[config.mk]
export PLATFORM = ihp-sg13g2
export DESIGN_NAME = lcd_ctrl
export DESIGN_NICKNAME = d
export VERILOG_FILES = /design/src/rtl/lcd_pkg.sv /design/src/rtl/lcd_ctrl.sv
export SDC_FILE = /design/constraint.sdc
export NUM_CORES = 1
export LEC_CHECK = 0
export ABC_AREA = 0
export BUFFER_PORTS_ARGS = -buffer_cell sg13g2_buf_2
export CELL_PAD_IN_SITES_DETAIL_PLACEMENT = 1
export CELL_PAD_IN_SITES_GLOBAL_PLACEMENT = 1
export CORE_MARGIN = 24
export CORE_UTILIZATION = 35
export CTS_BUF_LIST = sg13g2_buf_4 sg13g2_buf_8
export DETAILED_ROUTE_END_ITERATION = 7
export PLACE_DENSITY_LB_ADDON = 0.1
export SLEW_MARGIN = 20
export SYNTH_ARGS = -nofsm -noshare
export SYNTH_HDL_FRONTEND = slang
export SYNTH_SLANG_ARGS = --single-unit
[constraint.sdc]
create_clock -name i_clk -period 3.3 [get_ports i_clk]
set_input_delay 0.33 -clock i_clk [delete_from_list [all_inputs] [get_ports i_clk]]
set_output_delay 0.33 -clock i_clk [all_outputs]
set_load 0.01 [all_outputs]
[src/rtl/lcd_pkg.sv]
`default_nettype none
// ============================================================================
//  Package   : lcd_pkg
//  Purpose   : Shared types and constants for the HD44780-style LCD
//              write controller (lcd_ctrl): FSM state encoding, phase
//              counter width, power-up init command table and the opcodes
//              that need the long execution wait.
//  Revision  : 1.0 - initial release
// ============================================================================
package lcd_pkg;

   // Controller states. PWRUP and INIT are only reachable when the
   // LCD_INIT_EN build option is enabled.
   typedef enum logic [2:0] {
      ST_PWRUP = 3'd0,
      ST_INIT  = 3'd1,
      ST_IDLE  = 3'd2,
      ST_SETUP = 3'd3,
      ST_PULSE = 3'd4,
      ST_HOLD  = 3'd5,
      ST_WAIT  = 3'd6
   } lcd_state_t;

   // Width of the shared phase counter; every timing parameter must fit.
   localparam int unsigned CNT_W = 20;

   // Power-up initialisation: function set (8-bit, 2 lines), display on,
   // clear, entry mode increment. Entry [0] is issued first.
   localparam int unsigned INIT_LEN = 4;
   localparam logic [INIT_LEN-1:0][7:0] INIT_CMDS = {8'h06, 8'h01, 8'h0C, 8'h38};

   // Instructions that need the long execution wait.
   localparam logic [7:0] CMD_CLEAR = 8'h01;
   localparam logic [7:0] CMD_HOME  = 8'h02;   // 0x03 is also "return home"

   // True for clear display and return home (bit 0 of home is don't-care).
   function automatic logic is_long_cmd(input logic rs, input logic [7:0] data);
      return !rs && ((data == CMD_CLEAR) || ((data & ~8'h01) == CMD_HOME));
   endfunction

endpackage : lcd_pkg
`default_nettype wire

[src/rtl/lcd_ctrl.sv]
`default_nettype none
// ============================================================================
//  Module    : lcd_ctrl
//  Purpose   : Write-only controller for an HD44780-style character LCD.
//              Accepts one instruction/data byte per valid/ready handshake
//              and sequences RS/DB setup, the E strobe, hold time and the
//              command execution wait using one shared 20-bit down-counter.
//  Options   : `define LCD_INIT_EN to add the power-up delay and the
//              hardware init sequence (0x38, 0x0C, 0x01, 0x06). Without it
//              the controller comes out of reset ready and software is
//              responsible for initialising the panel.
//  Revision  : 1.0 - initial release
// ============================================================================
module lcd_ctrl
   import lcd_pkg::*;
#(
   parameter int unsigned SETUP_CYC     = 2,
   parameter int unsigned EN_CYC        = 12,
   parameter int unsigned HOLD_CYC      = 2,
   parameter int unsigned EXEC_CYC      = 2000,
   parameter int unsigned LONG_EXEC_CYC = 82000,
   parameter int unsigned PWRUP_CYC     = 750000
) (
   input  logic       i_clk,
   input  logic       i_reset,
   input  logic       i_cmd_valid,
   input  logic       i_cmd_rs,
   input  logic [7:0] i_cmd_data,
   input  logic       i_lcd_on,
   output logic       o_cmd_ready,
   output logic [7:0] o_lcd_data,
   output logic       o_lcd_rs,
   output logic       o_lcd_rw,
   output logic       o_lcd_en,
   output logic       o_lcd_on
);

   // Zero-length phases would never leave their state, and anything
   // wider than the counter would silently truncate.
   if ((SETUP_CYC == 0) || (EN_CYC == 0) || (HOLD_CYC == 0) ||
       (EXEC_CYC == 0) || (LONG_EXEC_CYC == 0) || (PWRUP_CYC == 0) ||
       (SETUP_CYC >= 2**CNT_W) || (EN_CYC >= 2**CNT_W) ||
       (HOLD_CYC >= 2**CNT_W) || (EXEC_CYC >= 2**CNT_W) ||
       (LONG_EXEC_CYC >= 2**CNT_W) || (PWRUP_CYC >= 2**CNT_W)) begin : g_param_check
      $error("lcd_ctrl: every timing parameter must lie in 1 .. 2**20-1");
   end

`ifdef LCD_INIT_EN
   localparam lcd_state_t RESET_STATE = ST_PWRUP;
`else
   localparam lcd_state_t RESET_STATE = ST_IDLE;
`endif

   lcd_state_t       state_q, state_d;
   logic [CNT_W-1:0] cnt_q, cnt_d;
   logic             rs_q, rs_d;
   logic [7:0]       data_q, data_d;
   logic             lcd_on_q, lcd_on_d;

   // Where the FSM goes once a command's execution wait has elapsed.
   lcd_state_t       done_state;
   // Counter load for the WAIT phase (see note in the next-state logic).
   logic [CNT_W-1:0] wait_load;
   logic             cnt_last;

`ifdef LCD_INIT_EN
   // Index of the next init-table entry; INIT_LEN means the table is done.
   logic [2:0]       init_idx_q, init_idx_d;
`endif

   // Next-state, phase counter and byte latch.
   always_comb begin
      state_d  = state_q;
      cnt_d    = cnt_q;
      rs_d     = rs_q;
      data_d   = data_q;
      lcd_on_d = i_lcd_on;
`ifdef LCD_INIT_EN
      init_idx_d = init_idx_q;
      done_state = (init_idx_q == 3'(INIT_LEN)) ? ST_IDLE : ST_INIT;
`else
      done_state = ST_IDLE;
`endif
      // The single IDLE cycle in which the next byte is taken counts as
      // the last cycle of the execution wait, so WAIT itself runs one
      // cycle short. That makes accept-to-accept spacing exactly
      // SETUP+EN+HOLD+exec when the host streams bytes back to back.
      wait_load = is_long_cmd(rs_q, data_q) ? CNT_W'(LONG_EXEC_CYC - 1)
                                            : CNT_W'(EXEC_CYC - 1);
      cnt_last  = (cnt_q == CNT_W'(1));

      case (state_q)
         ST_IDLE: begin
            if (i_cmd_valid) begin
               rs_d    = i_cmd_rs;
               data_d  = i_cmd_data;
               cnt_d   = CNT_W'(SETUP_CYC);
               state_d = ST_SETUP;
            end
         end

         ST_SETUP: begin
            if (cnt_last) begin
               cnt_d   = CNT_W'(EN_CYC);
               state_d = ST_PULSE;
            end else begin
               cnt_d = cnt_q - CNT_W'(1);
            end
         end

         ST_PULSE: begin
            if (cnt_last) begin
               cnt_d   = CNT_W'(HOLD_CYC);
               state_d = ST_HOLD;
            end else begin
               cnt_d = cnt_q - CNT_W'(1);
            end
         end

         ST_HOLD: begin
            if (cnt_last) begin
               if (wait_load == '0) begin
                  // A one-cycle execution time is covered by IDLE alone.
                  cnt_d   = '0;
                  state_d = done_state;
               end else begin
                  cnt_d   = wait_load;
                  state_d = ST_WAIT;
               end
            end else begin
               cnt_d = cnt_q - CNT_W'(1);
            end
         end

         ST_WAIT: begin
            if (cnt_last) begin
               cnt_d   = '0;
               state_d = done_state;
            end else begin
               cnt_d = cnt_q - CNT_W'(1);
            end
         end

`ifdef LCD_INIT_EN
         // Reset leaves the counter at zero, so the power-up delay counts
         // up from there instead of needing a load cycle.
         ST_PWRUP: begin
            if (cnt_q == CNT_W'(PWRUP_CYC - 1)) begin
               cnt_d   = '0;
               state_d = ST_INIT;
            end else begin
               cnt_d = cnt_q + CNT_W'(1);
            end
         end

         // Latch the next table entry as an instruction and send it through
         // the normal SETUP..WAIT sequence.
         ST_INIT: begin
            rs_d       = 1'b0;
            data_d     = INIT_CMDS[init_idx_q[1:0]];
            init_idx_d = init_idx_q + 3'd1;
            cnt_d      = CNT_W'(SETUP_CYC);
            state_d    = ST_SETUP;
         end
`endif

         default: begin
            cnt_d   = '0;
            state_d = ST_IDLE;
         end
      endcase
   end

   // Controller state, counter and latched byte; reset aborts any transfer.
   always_ff @(posedge i_clk or negedge i_reset) begin
      if (!i_reset) begin
         state_q <= RESET_STATE;
         cnt_q   <= '0;
         rs_q    <= 1'b0;
         data_q  <= 8'h00;
      end else begin
         state_q <= state_d;
         cnt_q   <= cnt_d;
         rs_q    <= rs_d;
         data_q  <= data_d;
      end
   end

`ifdef LCD_INIT_EN
   // Init-table position, restarted by every reset.
   always_ff @(posedge i_clk or negedge i_reset) begin
      if (!i_reset) begin
         init_idx_q <= 3'd0;
      end else begin
         init_idx_q <= init_idx_d;
      end
   end
`endif

   // Panel power request is registered independently of the FSM.
   always_ff @(posedge i_clk or negedge i_reset) begin
      if (!i_reset) begin
         lcd_on_q <= 1'b0;
      end else begin
         lcd_on_q <= lcd_on_d;
      end
   end

   // E is a pure state decode, so reset drops it asynchronously.
   assign o_cmd_ready = (state_q == ST_IDLE);
   assign o_lcd_en    = (state_q == ST_PULSE);
   assign o_lcd_rs    = rs_q;
   assign o_lcd_data  = data_q;
   assign o_lcd_rw    = 1'b0;
   assign o_lcd_on    = lcd_on_q;

endmodule : lcd_ctrl
`default_nettype wire

==> results of run 1 <==
-- through the flow --
stage	worst slack (ns)	power [mW]	util (%)	area (µm²)
4_1_cts	1.84	0.885	41.4	3540
3_5_place_dp	1.81	0.674	39.5	3370
3_3_place_gp	1.89	0.673	39.5	3370
5_1_grt	1.72	0.916	41.4	3540
6_report	1.85	0.877	41.4	3540
2_1_floorplan	2.19	0.646	-	3120
-- critical path: stages, from the launching register on --
cell             delay (ns)
sg13g2_dfrbpq_1        0.21
sg13g2_buf_1           0.12
sg13g2_nor4_1          0.46
sg13g2_buf_1           0.28
sg13g2_nor2_1          0.16
sg13g2_a21oi_1         0.09
-- layout make-up --
cell class	instances	area share [%]
Clock inverter	7	1.08
Clock buffer	9	3.69
Inverter	3	0.462
Tie cell	1	0.205
Timing Repair Buffer	35	8.41
Sequential cell	33	45.7
Multi-Input combinational cell	137	40.4
-- state kept, by name, summed over array words and instances (netlist names) --
signal	flops
o_lcd_rs	1
o_lcd_data	8
cnt_q	20
o_lcd_on	1
state_q	3
-- Yosys cell counts, drive strengths merged --
master | instances | area (µm²)
a22oi | 6 | 65.1
xor2 | 4 | 58.1
mux2 | 9 | 163
nand2 | 16 | 116
xnor2 | 2 | 29.0
a21o | 4 | 50.8
dfrbpq | 33 | 1620
nor2 | 20 | 156
nand2b | 8 | 78.0
nand3 | 12 | 109
inv | 3 | 16.3
buf | 6 | 49.0
nor4 | 7 | 98.0
nand4 | 5 | 54.4
a21oi | 10 | 90.7
or4 | 3 | 43.5
o21ai | 14 | 127
nand3b | 2 | 25.4
and3 | 1 | 12.7
nor3 | 4 | 43.5
tielo | 1 | 7.26
and4 | 2 | 32.7
or3 | 1 | 12.7
or2 | 5 | 45.4
and2 | 2 | 18.1
-- logic make-up (layout without fill, tap and decap cells) --
kind of cell,after synthesis,count (layout),share of synthesized area [%]
buf+inv,9,54,2.09
xor+xnor,6,6,2.79
flops,33,33,51.8
compound gates,34,34,10.7
other cells,1,1,0.233
mux,9,9,5.24
simple gates,88,88,27.1
-- worst max-delay path by stage --
| stage | startpoint | endpoint | slack, ns | cells after the start |
|---|---|---|---|---|
| after floorplan | cnt_q[2] | cnt_q[19] | 2.19 | 5 |
| after global placement | i_cmd_valid | cnt_q[18] | 1.89 | 5 |
| after detailed placement | i_cmd_valid | cnt_q[18] | 1.81 | 5 |
| after CTS | state_q[1] | cnt_q[18] | 1.84 | 5 |
| after global routing | state_q[1] | cnt_q[18] | 1.72 | 5 |
| final | state_q[1] | cnt_q[18] | 1.85 | 5 |
-- power breakdown --
group          switching (mW)  internal, mW  total [mW]
Clock                   0.102         0.106       0.209
Sequential             0.0260         0.575       0.601
Combinational          0.0355        0.0318      0.0673
Total                   0.164         0.713       0.877
-- routing by layer --
layer	global-route usage [%]	routed length [µm]	vias to the layer above	share of wire, %
Metal4	0.0924	83	0	1.3
Metal2	11.3	3260	692	52
Metal3	7.31	2880	17	46
Metal5	0	0	-	0
Metal1	-	-	753	-
==> metrics list, run 1 <==
- Outcome: finished, final reports clean
- Across every metal layer, demand over resource in global routing totals 4.55%.
- The share of the Yosys chip area taken by registers is 51.8%.
- Fraction of layout instances using a drive strength above 1: 18.7%
- Setup violation total in the final timing report: 0
- The first global-routing pass estimated 10000 µm of wire.
* Total CTS buffers: 9
* Vias per inst: 6.50
* Initial core utilization: 36.5%
* Number of search-and-repair iterations in the first detailed-routing pass: 4
- Clock tree synthesis found a total of 33 sinks.
- The tightest hold path in the finished design has a slack of 0.192 ns.
- Multi-input gate area: 1430 µm²
- The critical path is of the reg2reg type.
* Crit share post-route: 43.8%
* Net count after synthesis: 193
* WL per Instance: 27.7 µm
- For the worst setup path, the data required time is 3.40 ns.
- Worst-path clk slew: 0.04 ns
- The later pin in the worst-skew pair is clocked with a latency of 0.23 ns.
* Peak ir drop on the vdd network: 0.00209 V
* Post-CTS Setup Inserts: 0
- The worst hold path belongs to the class in2reg.
- Area taken by flip-flops and latches: 1620 µm²
- Setup repair after global routing missed its margin: false
- TritonCTS built the clock tree.
- Reg-to-reg endpoint: cnt_q[18]
- A synthesized cell averages 17.3 µm².
* Worst hold path cell count: 1
- In this run, post-CTS hold repair placed 0 buffers.
- Largest net degree at the start of global routing: 9
- Width of the die: 142 µm
* Final Hold Vio Count: 0
- After detailed routing, the number of remaining DRC violations is 0.
- During placement, the flow inserted port buffers numbering 24.
- In this run, the number of DRC markers left after iteration 0 of detailed routing was 104.
* Worst-case hold path end point: o_lcd_on
* Number of cell rows: 24
- In this run the power density over the cells is 248 nW/µm².
* Remaining max-slew budget at the tightest pin: 79.2%
- The number of global-route vias before repair was 1590.
- The layout has 603 filler cells.
- The clock tree synthesis step divided the H-tree into 3 levels.
* Total Die Area: 20300 µm²
- Post-synthesis to final-layout area growth: 13.4%
- Counting distinct cell types in the post-synthesis netlist gives 30.
* Leading cell types in the layout, fill and taps excluded: 33 x sg13g2_dfrbpq_1, 24 x sg13g2_buf_2, 17 x sg13g2_nor2_1
- Gates resized during post-CTS repair numbered 0.
- Synthesis produced a netlist whose cell count is 180.
* Via total after detailed routing: 1462
- Layout Cells excl Fill: 225
- Capturing element type of the critical path: register
- Number of nets in the layout: 233
- The synthesized design contains 33 register bits.
- Clock skew on the completed layout was measured at 0.00731 ns.
- Number of antenna violations at the first check in global routing: 0
- Achievable frequency: 691 MHz
- The worst setup path is launched from a register.
* Maximum Capacitance Violations: 0
* Die Y: 142 µm
- Period minus WS final: 1.45 ns
- The number of cells on the worst reg-to-reg path is 5.
* Leakage power summed over all cells: 307 nW
* Netlist area before placement: 3120 µm²
* Routed Antenna Nets: 0
* Number of pins with negative max-slew slack in the final report: 0
- Worst path arrival time: 1.55 ns
- Post-DP HPWL: 4890 µm
- The library cell used most frequently in the layout, excluding fill and tap cells, is sg13g2_dfrbpq_1.
- For flop-to-flop paths, the worst setup slack is 1.85 ns.
- The number of max-fanout violations in the final report was 0.
- Total core area: 8530 µm²
* Number of tap cells inserted: 0
- Synthesis Warnings: 1
- For the final routed database, the setup TNS stands at 0 ns.
* Crit Path Max Fanout: 8
- DRT Wirelength: 6220 µm
- The worst hold path begins at i_lcd_on.
- The longest clock path from root to sink contains 2 buffers.
- At the end of routability-driven placement, the weighted congestion stood at 0.521.
* Overflow after GRT: 0
* Least-Margin Pin Slew: 0.522 ns
- Placed cell count: 209
- Number of antenna repair diodes: 0
* Clk Tree Root Cell: sg13g2_buf_4
- Worst flop-to-flop path startpoint: state_q[1]
- Num ports: 26
Power figures use the tool's default switching activity.
==> inputs of run 2 (changes only) <==
- ABC_AREA: 0 -> 1
- clock period: 3.3 -> 1.3 ns (I/O delays scaled with it)
==> metrics list, run 2 <==
* Worst-path clk slew: 0.04 ns (about the same)
- The worst hold path begins at i_cmd_rs.
- Synthesis Warnings: 1 (unchanged)
* Number of antenna repair diodes: 0 (unchanged)
- The worst hold path terminates at o_lcd_rs.
- The arrival time at the worst endpoint is 1.33 ns (-0.22 ns).
- The worst-path maximum fanout was 4 (-4).
- Maximum clock skew at final layout: 0.00441 ns (-0.00290 ns)
* Minimum setup slack after placement: 0.0609 ns (-1.75 ns)
- The total track usage came to 4.89% (+0.35 points).
- The relative slew slack came to 90.5% (+11 points).
- Skew-Pair Late Insertion Delay: 0.22 ns (about the same)
- The top achievable clock speed is 820 MHz (+19%).
- The critical path is of the reg2reg type.
* Design Power: 4.43 mW (+400%)
* Register bit count reported by yosys: 33 (unchanged)
- The pin count of the biggest net entering global routing came to 9 (unchanged).
- Category of the worst setup path launch point: register
- The number of H-tree branching levels was 3 (unchanged).
* CTS tree: built
- The commonest cells after synthesis are 38 x sg13g2_nand2_1, 33 x sg13g2_dfrbpq_1, 21 x sg13g2_nor2_1.
* Worst min path class: in2reg
- The worst-case vdd ir drop was 0.0121 V (+480%).
- The net total in the final layout was 275 (+18%).
* Seq/Total Area, Yosys: 51.2% (-0.69 points)
* Worst path required time: 1.41 ns (-1.99 ns)
- Outcome: finished, final reports clean
* Fraction of layout instances using a drive strength above 1: 21.3% (+2.7 points)
- Reg with most FFs: cnt_q
- The slew at the pin with the worst max-slew slack is 0.239 ns (-0.283 ns).
- The minimum clock period came to 1.22 ns (-0.228 ns).
- The total I/O pin count was 26 (unchanged).
- The filler-free cell count of the finished design was 267 (+19%).
- The post-detailed-route count of antenna-violating nets was 0 (unchanged).
- In the post-synthesis netlist, the cell with the most instances is sg13g2_nand2_1.
- Total core area: 8580 µm² (+0.51%)
- Number of antenna violations at the first check in global routing: 0 (unchanged)
- The fraction of synthesized cell area taken by the top area cell type is 51.2% (-0.69 points).
- The iteration-0 DRC count of the detailed router is 71 (-32%).
- The number of placed instances, taps included is 246 (+18%).
- Sink count of the clock tree: 33 (unchanged)
* Width of the die: 143 µm (+0.44%)
- Sorting the synthesized cells by area gives the leading types as sg13g2_dfrbpq_1 51%, sg13g2_nand2_1 8.7%, sg13g2_nand3_1 5.2%.
- The HPWL after detailed placement is 5480 µm (+12%).
- Post-synthesis to final-layout area growth: 17.4%
- The global placement routability congestion came to 0.548 (+5.2%).
- Final Util: 43.3% (+1.8 points)
* Leading cell types in the layout, fill and taps excluded: 37 x sg13g2_nand2_1, 32 x sg13g2_dfrbpq_1, 26 x sg13g2_inv_1, 26 x sg13g2_buf_2, 19 x sg13g2_nor2_1
* Setup violation total in the final timing report: 0 (unchanged)
* DRT Wirelength: 6840 µm (+9.8%)
- Post-Syn Area per Cell: 15.1 µm² (-13%)
- Maximum Capacitance Violations: 0 (unchanged)
* Number of max-fanout violations in the final report: 0 (unchanged)
* Number of buffers added on ports: 24 (unchanged)
- WL per Instance: 25.6 µm (-7.4%)
- Syn Inst Count: 209 (+16%)
* Die Y: 143 µm (+0.44%)
- The net count after synthesis is 222 (+15%).
- The worst setup path is captured at a register.
- The number of global-route vias before repair came to 1702 (+7.0%).
- The number of buffers on the longest clock path was 2 (unchanged).
* Number of search-and-repair iterations in the first detailed-routing pass: 4 (unchanged)
- Number of cell rows: 24 (unchanged)
* Overflow after GRT: 0 (unchanged)
- Leaving out fill and tap cells, the most frequent cell in the layout is sg13g2_nand2_1.
- The number of cells traversed by the worst hold path was 3 (+2).
- Worst flop-to-flop path startpoint: cnt_q[12]
- Initial core utilization: 36.8% (+0.30 points)
* Clk Tree Root Cell: sg13g2_buf_4
* Crit share post-route: 93.8% (+50 points)
- Number of tap cells inserted: 0 (unchanged)
* Path depth of the worst reg2reg path: 8 (+3)
- The max-slew violation count is 0 (unchanged).
- Vias per inst: 5.90 (-9.2%)
- The total count of hold-check failures in the final report came to 0 (unchanged).
- Reg-to-reg endpoint: state_q[1]
* Global-route wire length before repair: 10800 µm (+7.6%)
* Netlist area before placement: 3160 µm² (+1.3%)
* Leakage power summed over all cells: 295 nW (-3.8%)
- Count of unresolved DRC violations after routing: 0 (unchanged)
- Setup slack of the most critical reg-to-reg path: 0.08 ns (-1.77 ns)
* Total CTS buffers: 9 (unchanged)
* Worst hold margin: 0.0826 ns (-0.110 ns)
- The flip-flop count of the largest register after layout was 20 (unchanged).
* P per Cell Area: 1190 nW/µm² (+380%)
- Number of unique standard cell types used by synthesis: 28 (-6.7%)
* Cell type with the highest aggregate area in the netlist: sg13g2_dfrbpq_1
* Setup ws final: 0.0809 ns (-1.77 ns)
- Total Die Area: 20500 µm² (+0.89%)
- The most used flip-flop cell after synthesis is sg13g2_dfrbpq_1.
- Via total after detailed routing: 1575 (+7.7%)
run 2: metrics by stage:
stage,cell area (µm²),TNS [ns]
detailed placement,3470,0
global placement,3470,0
global route,3710,-0.0123
finish,3710,0
floorplan,3160,0
CTS,3660,0
run 2: worst max-delay path by stage:
stage	to	start	slack, ns	cells after the start
after global routing	cnt_q[19]	state_q[2]	-0.009	8
after floorplan	cnt_q[15]	cnt_q[0]	0.29	6
after detailed placement	cnt_q[19]	cnt_q[8]	0.06	8
after CTS	cnt_q[19]	cnt_q[8]	0.05	8
after global placement	o_lcd_data[0]	state_q[0]	0.11	7
final	state_q[1]	cnt_q[12]	0.08	8
run 2: cell families after synthesis:
kind of cell | synth area share (%)
muxes | 2.87
xor gates and xnor gates | 2.76
AOI/OAI and AO/OA | 8.78
and+or+nand+nor | 29.3
buffers and inverters | 4.88
other | 0.230
DFF | 51.2
run 2: report_power, final:
group          switching (mW)  total, mW  internal [mW]
logic                    1.07       1.75          0.682
registers               0.208       2.15           1.94
clock network           0.256      0.526          0.269
run 2: routing by layer:
metal   track usage [%]  part of all wire (%)  wire length, µm
Metal4           0.0920                   1.1               77
Metal5                0                     0                0
Metal3             7.76                    45             3080
Metal2             12.3                    54             3680
run 2: area by class of cell:
type	instances	area, µm²
fillers	628	4870
clock buffers	9	131
flip-flops and latches	33	1620
clock inverters	7	38.1
multi-input cells	149	1400
repair buffers	45	383
tie cells	1	7.26
inverters	23	132
run 2: timing repair:
item / in CTS / in global routing
resized for setup: 0 / 6
hold buffers: 1 / 0
hold endpoints to repair: 1 / 0
setup buffers: 0 / 4
endpoints found under the setup margin: 0 / 15
run 2: critical path: stages (launching register included):
cell             delay (ns)
sg13g2_dfrbpq_1        0.20
sg13g2_nor2_2          0.09
sg13g2_nand3_1         0.14
sg13g2_nor3_1          0.20
sg13g2_and2_1          0.16
sg13g2_nand2_2         0.09
sg13g2_nand2_1         0.09
sg13g2_nand2_1         0.08
sg13g2_nand2_1         0.04
==> inputs of run 3 (changes only) <==
- CORE_ASPECT_RATIO: not set -> 1.4
==> metrics list, run 3 (synthesis gave the netlist of run 2 again) <==
* Crit share post-route: 90.0% (-3.8 points)
- The worst-case vdd ir drop is 0.0120 V (-0.94%).
- The share of total power consumed by net switching was 33.7% (-0.93 points).
- Number of search-and-repair iterations in the first detailed-routing pass: 4 (unchanged)
- Number of tap cells inserted: 0 (unchanged)
* Worst-path clk slew: 0.04 ns (about the same)
- NetSw: 1.49 mW (-2.8%)
* Setup repair after global routing missed its margin: false
- The number of cells on the worst reg-to-reg path is 7 (-1).
- The internal power was 2.93 mW (+1.3%).
- Routed Antenna Nets: 0 (unchanged)
* CTS tree: built
- Achievable frequency: 855 MHz (+4.2%)
- The setup slack after layout is 0.130 ns (+0.0493 ns).
* Number of antenna violations at the first check in global routing: 0 (unchanged)
* Leakage power summed over all cells: 308 nW (+4.2%)
- The wire length on Metal2 was 3800 µm (+3.5%).
* Total global-route track usage: 4.89% (about the same)
- Die Y: 160 µm (+12%)
- Counting flops per register, the top entry is cnt_q.
* Layout Cells excl Fill: 271 (+1.5%)
* Setup violation total in the final timing report: 0 (unchanged)
- Overflow after GRT: 0 (unchanged)
* Worst hold path cell count: 3 (unchanged)
- The wire length of the first global-routing pass is 10700 µm (-0.46%).
* Capturing element type of the critical path: register
- Number of antenna repair diodes: 0 (unchanged)
* Post-DP HPWL: 5320 µm (-2.8%)
- Fraction of layout instances using a drive strength above 1: 20.3% (-1.1 points)
- Number of cell rows: 29 (+21%)
* Number of max-fanout violations in the final report: 0 (unchanged)
* Worst Path Class, Setup: reg2reg
- The count of unresolved DRC violations after routing was 0 (unchanged).
- Maximum Capacitance Violations: 0 (unchanged)
- The width of the chip came to 128 µm (-10%).
- Maximum level of the CTS H-tree: 3 (unchanged)
- Routed Metal3 length: 2790 µm (-9.4%)
- The mean number of vias per cell is 5.65 (-4.3%).
- Post-detailed-placement cell area: 3510 µm² (+0.99%)
* Last weighted congestion value of the routability-driven placer: 0.519 (-5.2%)
- Maximum clock skew at final layout: 0.00346 ns (-0.000949 ns)
- Num ports: 26 (unchanged)
- Most common cell after layout, fill and taps aside: sg13g2_nand2_1
- Seq pwr share: 48.2% (-0.4 points)
- Worst path arrival time: 1.26 ns (-0.07 ns)
- Post-synthesis to final-layout area growth: 18.3%
* Largest net degree at the start of global routing: 9 (unchanged)
* Initial core utilization: 36.0% (-0.87 points)
- Flip-flop count of the largest register after layout: 20 (unchanged)
* Period minus WS final: 1.17 ns (-0.0493 ns)
* DRC marker count from the first detailed-route iteration: 62 (-13%)
* P per Cell Area: 1180 nW/µm² (-0.85%)
- Number of pins with negative max-slew slack in the final report: 0 (unchanged)
- The net total in the final layout is 279 (+1.5%).
- The worst hold path belongs to the class in2reg.
* Sum of negative setup slack: 0 ns (unchanged)
- Outcome: finished, final reports clean
* Total CTS buffers: 9 (unchanged)
- The relative slew slack came to 89.5% (-0.96 points).
- The number of global-route vias before repair came to 1644 (-3.4%).
- Worst path required time: 1.39 ns (-0.02 ns)
- DRT Wirelength: 6690 µm (-2.1%)
- The total via count in the routed design is 1530 (-2.9%).
* Sink count of the clock tree: 33 (unchanged)
* Minimum setup slack after placement: 0.121 ns (+0.0597 ns)
- The die area came to 20600 µm² (+0.63%).
- Non-Filler Cell Area, Final: 3740 µm² (+0.78%)
* Crit Path Max Fanout: 6 (+2)
- Number of buffers added on ports: 24 (unchanged)
- The total count of hold-check failures in the final report is 0 (unchanged).
- The clock network power share came to 11.8% (about the same).
- The clock insertion delay at the later pin of the skew report came to 0.23 ns (about the same).
- The slew at the pin with the worst max-slew slack was 0.263 ns (+0.0242 ns).
* Metal4 wire len: 94 µm (+22%)
* Combinational fraction of design power: 40.0% (+0.4 points)
- Placed cell count: 250 (+1.6%)
- Clk Tree Root Cell: sg13g2_buf_4
- Category of the worst setup path launch point: register
* Maximum clock path buffer count: 2 (unchanged)
- The average wire length per cell after detail routing came to 24.7 µm (-3.6%).
- Total core area: 8790 µm² (+2.4%)
- In the layout the commonest cells are 36 x sg13g2_nand2_1, 32 x sg13g2_dfrbpq_1, 27 x sg13g2_inv_1.
run 3: power by group through the flow:
stage	clock [mW]	sequential [mW]	combinational, mW
global placement	0	2.15	1.73
finish	0.522	2.13	1.77
CTS	0.545	2.14	1.74
floorplan	0	2.13	1.11
global route	0.587	2.17	2.03
detailed placement	0	2.15	1.73
run 3: final cells by class:
class / instances / area (µm²)
clock inverter: 7 / 38.1
tie: 1 / 7.26
timing repair buffer: 49 / 417
inverter: 23 / 131
sequential: 33 / 1620
multi-input combinational: 149 / 1400
fill: 638 / 5050
clock buffer: 9 / 131
run 3: what timing repair did:
item | CTS | global route
endpoints found under the hold margin | 1 | 0
endpoints found under the setup margin | 0 | 11
setup buffers | 0 | 4
gates resized for setup | 0 | 4
hold buffers | 1 | 0
run 3: worst paths after layout:
check	startpoint	end	slack (ns)
max	cnt_q[0]	cnt_q[12]	0.13
min	i_cmd_data[0]	o_lcd_data[0]	0.08
max reg2reg	cnt_q[0]	cnt_q[12]	0.13
min reg2reg	cnt_q[13]	cnt_q[13]	0.30
max in group asynchronous	i_reset	o_lcd_data[2]	0.80
min in group asynchronous	i_reset	o_lcd_on	0.16
run 3: metrics by stage:
stage / hold WS, ns / power [mW] / util (%)
after floorplan: 0.162 / 3.24 / -
after global placement: 0.222 / 3.87 / 39.9
after detailed placement: 0.222 / 3.88 / 39.9
after CTS: 0.0637 / 4.42 / 42.0
after global routing: 0.0486 / 4.79 / 42.6
final: 0.0811 / 4.43 / 42.6
run 3: worst max-delay path: stages, from the launching register on:
cell,delay (ns)
sg13g2_dfrbpq_2,0.22
sg13g2_nor2_2,0.11
sg13g2_nand3_1,0.17
sg13g2_nor3_2,0.17
sg13g2_buf_1,0.11
sg13g2_buf_1,0.08
sg13g2_a21oi_1,0.06
sg13g2_nor3_1,0.10
run 3: layer usage:
metal / share of wire [%] / vias up / track usage, %
Metal1: - / 829 / -
Metal4: 1.4 / 0 / 0
Metal3: 42 / 17 / 7.43
Metal5: 0 / - / 0
Metal2: 57 / 684 / 12.6
